===== config.mk =====
export PLATFORM = ihp-sg13g2
export DESIGN_NAME = inst_fifo
export DESIGN_NICKNAME = d
export VERILOG_FILES = /design/src/rtl/inst_fifo_pkg.sv /design/src/rtl/inst_fifo_ram.sv /design/src/rtl/inst_fifo.sv
export SDC_FILE = /design/constraint.sdc
export NUM_CORES = 2
export LEC_CHECK = 0
export ABC_AREA = 1
export BUFFER_PORTS_ARGS = -buffer_cell sg13g2_buf_2
export CORE_ASPECT_RATIO = 1.5
export CORE_MARGIN = 25
export CORE_UTILIZATION = 55
export CTS_CLUSTER_SIZE = 4
export DETAILED_ROUTE_END_ITERATION = 7
export PLACE_DENSITY = 0.76
export SETUP_SLACK_MARGIN = 0.3
export SLEW_MARGIN = 40
export SYNTH_ARGS = -nofsm -noshare
export SYNTH_HDL_FRONTEND = slang
export SYNTH_SLANG_ARGS = --single-unit

===== constraint.sdc =====
create_clock -name clk -period 1.9 [get_ports clk]
set_input_delay 0.19 -clock clk [delete_from_list [all_inputs] [get_ports clk]]
set_output_delay 0.19 -clock clk [all_outputs]
set_load 0.005 [all_outputs]

===== src/rtl/inst_fifo_pkg.sv =====
// ============================================================================
// Module      : inst_fifo_pkg
// Description : Shared constants, entry layout and helpers for the IF/ID
//               instruction buffer.
// Revision    : 1.0 - initial release
// ============================================================================
`default_nettype none

package inst_fifo_pkg;

    // Reset PC and canonical NOP shown in empty presentation slots
    localparam logic [31:0] PC_RESET  = 32'h1c00_0000;
    localparam logic [31:0] INST_NOP  = 32'h0340_0000;

    // One buffer entry: pc + inst + excp + pred_taken + pred_target
    localparam int WIDTH_IFE     = 104;
    localparam int IFE_PC_LSB    = 0;
    localparam int IFE_INST_LSB  = 32;
    localparam int IFE_EXCP_LSB  = 64;
    localparam int IFE_PT_BIT    = 71;
    localparam int IFE_TGT_LSB   = 72;

    // Legal fetch-packet valid masks
    localparam logic [1:0] MASK_ONE = 2'b01;
    localparam logic [1:0] MASK_TWO = 2'b11;

    // Packed so that pc occupies bits [31:0] and target bits [103:72]
    typedef struct packed {
        logic [31:0] target;
        logic        pred_taken;
        logic [6:0]  excp;
        logic [31:0] inst;
        logic [31:0] pc;
    } ife_t;

    // Value presented on a slot that has no valid entry behind it
    function automatic ife_t ife_bubble();
        ife_t b;
        b.target     = 32'd0;
        b.pred_taken = 1'b0;
        b.excp       = 7'd0;
        b.inst       = INST_NOP;
        b.pc         = PC_RESET;
        return b;
    endfunction

endpackage

`default_nettype wire


===== src/rtl/inst_fifo_ram.sv =====
// ============================================================================
// Module      : inst_fifo_ram
// Description : DEPTH x WIDTH_IFE storage with two write ports and two
//               asynchronous read ports. Contents are not reset; validity is
//               tracked by the controller.
// Revision    : 1.0 - initial release
// ============================================================================
`default_nettype none

module inst_fifo_ram
    import inst_fifo_pkg::*;
#(
    parameter int DEPTH = 8,
    parameter int AW    = $clog2(DEPTH)
) (
    input  logic          clk,
    input  logic          we0,
    input  logic [AW-1:0] waddr0,
    input  ife_t          wdata0,
    input  logic          we1,
    input  logic [AW-1:0] waddr1,
    input  ife_t          wdata1,
    input  logic [AW-1:0] raddr0,
    output ife_t          rdata0,
    input  logic [AW-1:0] raddr1,
    output ife_t          rdata1
);

    ife_t mem_q [DEPTH];

    // Store up to two entries per cycle; the controller never aims both ports at one address
    always_ff @(posedge clk) begin
        if (we0) begin
            mem_q[waddr0] <= wdata0;
        end
        if (we1) begin
            mem_q[waddr1] <= wdata1;
        end
    end

    assign rdata0 = mem_q[raddr0];
    assign rdata1 = mem_q[raddr1];

endmodule

`default_nettype wire


===== src/rtl/inst_fifo.sv =====
// ============================================================================
// Module      : inst_fifo
// Description : Two-in / two-out instruction buffer between IF and ID.
//               Presents the oldest one or two entries as an ordered pair.
//               Optional stall counters enabled by defining INST_FIFO_PERF_EN.
// Revision    : 1.0 - initial release
// ============================================================================
`default_nettype none

module inst_fifo
    import inst_fifo_pkg::*;
#(
    parameter int DEPTH = 8
) (
    input  logic                     clk,
    input  logic                     rstn,
    input  logic                     flush,
    input  logic                     if_readygo,
    output logic                     fifo_allowin,
    input  logic [1:0]               if_valid_mask,
    input  logic [31:0]              if_pc0,
    input  logic [31:0]              if_pc1,
    input  logic [31:0]              if_inst0,
    input  logic [31:0]              if_inst1,
    input  logic [6:0]               if_excp,
    input  logic [1:0]               if_pred_taken,
    input  logic [31:0]              if_pred_target,
    output logic                     fifo_readygo,
    input  logic                     id_allowin,
    output logic [31:0]              fifo_pc0,
    output logic [31:0]              fifo_pc1,
    output logic [31:0]              fifo_inst0,
    output logic [31:0]              fifo_inst1,
    output logic [6:0]               fifo_excp0,
    output logic [6:0]               fifo_excp1,
    output logic [1:0]               fifo_pred_taken,
    output logic [31:0]              fifo_pred_target0,
    output logic [31:0]              fifo_pred_target1,
    output logic [$clog2(DEPTH):0]   fifo_count,
    output logic [31:0]              perf_full_cnt,
    output logic [31:0]              perf_empty_cnt
);

    localparam int AW = $clog2(DEPTH);
    localparam int CW = AW + 1;

    localparam logic [CW-1:0] CNT_TWO     = CW'(2);
    localparam logic [CW-1:0] ALLOWIN_MAX = CW'(DEPTH - 2);

    logic [AW-1:0] head_q, head_d;
    logic [AW-1:0] tail_q, tail_d;
    logic [CW-1:0] count_q, count_d;

    logic [1:0]    push_num;
    logic [1:0]    pop_num;
    logic          two_valid;

    ife_t          wr_slot0, wr_slot1;
    ife_t          rd_slot0, rd_slot1;
    ife_t          out_slot0, out_slot1;

    // Handshakes depend only on registered occupancy
    assign fifo_allowin = (count_q <= ALLOWIN_MAX);
    assign fifo_readygo = (count_q != '0);
    assign two_valid    = (count_q >= CNT_TWO);
    assign fifo_count   = count_q;

    // Number of entries accepted from IF this cycle; illegal masks push nothing
    always_comb begin
        push_num = 2'd0;
        if (if_readygo && fifo_allowin) begin
            case (if_valid_mask)
                MASK_ONE: push_num = 2'd1;
                MASK_TWO: push_num = 2'd2;
                default:  push_num = 2'd0;
            endcase
        end
    end

    // Number of entries consumed by ID: the whole presented pair, at most two
    always_comb begin
        pop_num = 2'd0;
        if (fifo_readygo && id_allowin) begin
            pop_num = two_valid ? 2'd2 : 2'd1;
        end
    end

    // Pointer and occupancy update; flush overrides any push or pop
    always_comb begin
        head_d  = head_q + AW'(pop_num);
        tail_d  = tail_q + AW'(push_num);
        count_d = count_q + CW'(push_num) - CW'(pop_num);
        if (flush) begin
            head_d  = '0;
            tail_d  = '0;
            count_d = '0;
        end
    end

    // Control state registers
    always_ff @(posedge clk or negedge rstn) begin
        if (!rstn) begin
            head_q  <= '0;
            tail_q  <= '0;
            count_q <= '0;
        end else begin
            head_q  <= head_d;
            tail_q  <= tail_d;
            count_q <= count_d;
        end
    end

    // Build the entries written for the incoming slots; target is shared by the packet
    always_comb begin
        wr_slot0.target     = if_pred_target;
        wr_slot0.pred_taken = if_pred_taken[0];
        wr_slot0.excp       = if_excp;
        wr_slot0.inst       = if_inst0;
        wr_slot0.pc         = if_pc0;
        wr_slot1.target     = if_pred_target;
        wr_slot1.pred_taken = if_pred_taken[1];
        wr_slot1.excp       = if_excp;
        wr_slot1.inst       = if_inst1;
        wr_slot1.pc         = if_pc1;
    end

    inst_fifo_ram #(
        .DEPTH (DEPTH),
        .AW    (AW)
    ) u_ram (
        .clk    (clk),
        .we0    ((push_num != 2'd0) && !flush),
        .waddr0 (tail_q),
        .wdata0 (wr_slot0),
        .we1    ((push_num == 2'd2) && !flush),
        .waddr1 (tail_q + AW'(1)),
        .wdata1 (wr_slot1),
        .raddr0 (head_q),
        .rdata0 (rd_slot0),
        .raddr1 (head_q + AW'(1)),
        .rdata1 (rd_slot1)
    );

    // Mask stale storage with bubbles when the slot has no valid entry
    always_comb begin
        out_slot0 = fifo_readygo ? rd_slot0 : ife_bubble();
        out_slot1 = two_valid    ? rd_slot1 : ife_bubble();
    end

    assign fifo_pc0          = out_slot0.pc;
    assign fifo_pc1          = out_slot1.pc;
    assign fifo_inst0        = out_slot0.inst;
    assign fifo_inst1        = out_slot1.inst;
    assign fifo_excp0        = out_slot0.excp;
    assign fifo_excp1        = out_slot1.excp;
    assign fifo_pred_taken   = {out_slot1.pred_taken, out_slot0.pred_taken};
    assign fifo_pred_target0 = out_slot0.target;
    assign fifo_pred_target1 = out_slot1.target;

`ifdef INST_FIFO_PERF_EN
    logic [31:0] perf_full_q, perf_full_d;
    logic [31:0] perf_empty_q, perf_empty_d;

    // Count IF-blocked and ID-starved cycles; free-running, wrap naturally, survive flush
    always_comb begin
        perf_full_d  = perf_full_q  + {31'd0, (if_readygo && !fifo_allowin)};
        perf_empty_d = perf_empty_q + {31'd0, (id_allowin && !fifo_readygo)};
    end

    // Stall counter registers
    always_ff @(posedge clk or negedge rstn) begin
        if (!rstn) begin
            perf_full_q  <= 32'd0;
            perf_empty_q <= 32'd0;
        end else begin
            perf_full_q  <= perf_full_d;
            perf_empty_q <= perf_empty_d;
        end
    end

    assign perf_full_cnt  = perf_full_q;
    assign perf_empty_cnt = perf_empty_q;
`else
    assign perf_full_cnt  = 32'd0;
    assign perf_empty_cnt = 32'd0;
`endif

endmodule

`default_nettype wire

==> reports/metrics.cfg <==
[timing]
hold_slack_ns = 0.0786
period_share_pct = 111
slew_headroom_pct = 85.9
drv_fanout = 1
rsz0062_at_grt = yes
period_needed_ns = 2.11
tightest_slew_ns = 0.355
setup_ws_ns = -0.208
hold_viol = 0
skew_ns = 0.0219
maxSlewViolCount = 0
fmax_mhz = 474
setup_violations = 141

[grt]
grt_usage_pct = 17.1
grt_start_max_net_pins = 17
antenna_found_initial = 0
overflow = 0
grt_pass1_wl_um = 394000
grt_pass1_vias = 48800

[critical_path]
critPathArrivalTime_ns = 1.92
crit_start = head_q[0]
r2r_setup_slack_ns = -0.05
path_max_fanout = 8
rr_endpoint = u_ram.mem_q[1][77]
reg2reg_from = fifo_count[2]
startpoint_type = flop
endpoint_kind = output port
path_class = reg -> out
worstRegToRegCells = 16
worstPathRequired_ns = 1.71

[clock_tree]
tritoncts = done
numCtsBuffers = 260
path_clk_slew_ns = 0.02
cts_buffer_depth = 4
clkSinkCount = 842
cts_max_level = 5
clk_root_buffer_cell = buf_16
insertion_delay_ns = 0.45

[pwr]
vdd_drop_max_mv = 17.8
p_leak_nw = 3450
power_density_nw_per_um2 = 703

[floorplanning]
die-area_um2 = 200000
die_h_um = 535
coreArea_um2 = 156000
floorplan.initialDensity_pct = 55.3
ios = 454
nWellTaps = 0
row_count = 128
die-width_um = 374

[finish]
final_nets = 7863
seqCellArea_um2 = 41300
syn_to_final_growth_pct = 45.9
antenna-diode-count = 0
final_cell_mix = 884 x a22oi_1, 836 x dfrbpq_1, 832 x tiehi
drive_above_1_share_pct = 22.0
multiInputGateArea_um2 = 34800
layout_commonest_cell = a22oi_1
fillers = 4962
post_layout_nonfiller_instances = 7699

[detailed_routing]
metal3_length_um = 120000
antenna_left = 0
drc = 0
vias_per_cell = 7.37
wl_metal2_um = 137000
wl_per_cell_um = 40.3
wl_metal4_um = 51500
drt_wl_total_um = 310000
dr.max_layer_used = Metal5
dr.pass1.iters = 5
num_vias = 56700
drtIter0Drc = 7071

[logic_synthesis]
synth_ff_type = dfrbpq_1
yosysWarnings = 1
ys_types = 31
synth_area_per_cell_um2 = 15.7
synth_cells = 5509
syn_area_um2 = 86400
synth-seq-cells = 842
ys_seq_area_share_pct = 47.8

[placed_design]
dpl.cell_count = 7015
dp_hpwl_um = 196000
gp_congestion = 0.552
portBuffers = 389

[worst_hold_path]
min_to = u_ram.mem_q[4][35]
hold_path_class = in -> reg
min-delay-start = if_inst0[3]
hold_depth = 3

[run]
maxCapViolations = 0

[status]
outcome = complete, but fails checks
violations = max-fanout violations, negative setup slack

metal layers:
layer   vias to the layer above  global-route usage, %
Metal1                    23900                      -
Metal2                    26400                   42.0
Metal3                     6201                   25.3
Metal4                      212                   2.83
Metal5                        -                 0.0377
flip-flops by register name, indices dropped and copies added (netlist names):
signal       cells
u_ram.mem_q    832
tail_q           3
head_q           3
fifo_count       4
report_power, final:
part	total, mW	internal [mW]	switching [mW]
sequential	33.6	30.4	3.19
combinational	26.3	13.3	13.0
clock	28.8	20.8	7.98
total	88.6	64.4	24.2
synthesized netlist by cell type, types with 5 or more instances:
library cell / instances / share of area, %
buf_1: 332 / 2.8
buf_16: 17 / 0.89
nand2_2: 94 / 1.2
nor2b_1: 87 / 0.91
a21oi_1: 431 / 4.5
inv_1: 385 / 2.4
dfrbpq_1: 842 / 48
a22oi_1: 884 / 11
nor2_1: 260 / 2.2
nand3_1: 174 / 1.8
a221oi_1: 297 / 5.0
nor2_2: 11 / 0.14
inv_4: 5 / 0.063
and2_1: 46 / 0.48
buf_8: 107 / 2.9
inv_2: 7 / 0.059
buf_4: 103 / 1.7
nand2_1: 679 / 5.7
buf_2: 159 / 1.7
o21ai_1: 475 / 5.0
nand4_1: 26 / 0.33
and3_1: 64 / 0.94
a21o_1: 13 / 0.19
cells by family after synthesis:
family | share of synthesized area [%]
AOI/OAI and AO/OA | 25.8
and+or+nand+nor | 13.8
buffers and inverters | 12.6
DFF | 47.8
other | 0.0168
xor gates and xnor gates | 0.0168
per-stage QoR:
step,instance area (um^2),power (mW),setup slack [ns],util (%),TNS (ns)
finish,126000,88.6,-0.208,80.6,-7.74
global route,126000,90.9,-0.413,80.6,-76.15
CTS,118000,83.6,-0.146,75.3,-7.77
detailed placement,97100,51.0,-0.0891,62.1,-2.03
global placement,97000,50.4,-0.00674,62.1,-0.0227
floorplan,92900,41.9,0.533,-,0
layout make-up:
type | instances | area share [%]
clock inverters | 1 | 0.00576
inverters | 397 | 1.81
multi-input cells | 3550 | 27.6
tie cells | 896 | 5.16
clock buffers | 273 | 9.83
flip-flops and latches | 842 | 32.7
repair buffers | 1740 | 22.8
worst max-delay path by stage:
stage	endpoint	slack (ns)
final	fifo_inst1[24]	-0.21
after global routing	fifo_excp1[3]	-0.41
after CTS	fifo_pred_taken[1]	-0.15
after detailed placement	u_ram.mem_q[3][72]	-0.09
after global placement	u_ram.mem_q[3][73]	-0.007
after floorplan	u_ram.mem_q[6][14]	0.53
critical path: stages (launching register included):
cell,delay (ns)
dfrbpq_2,0.22
nand2_2,0.12
inv_4,0.06
nand2_2,0.07
nand2_2,0.08
buf_2,0.12
buf_8,0.10
buf_8,0.12
buf_16,0.10
nand3_1,0.16
a21o_2,0.21
buf_2,0.10
what timing repair did:
item / CTS / global route
pin swaps: 166 / 219
endpoints found under the setup margin: 1001 / 1040
hold endpoints to repair: 497 / 4
hold buffers: 147 / 4
setup buffers: 75 / 184
gates resized for setup: 683 / 671
No activity file was read; power rests on OpenSTA's default activity.
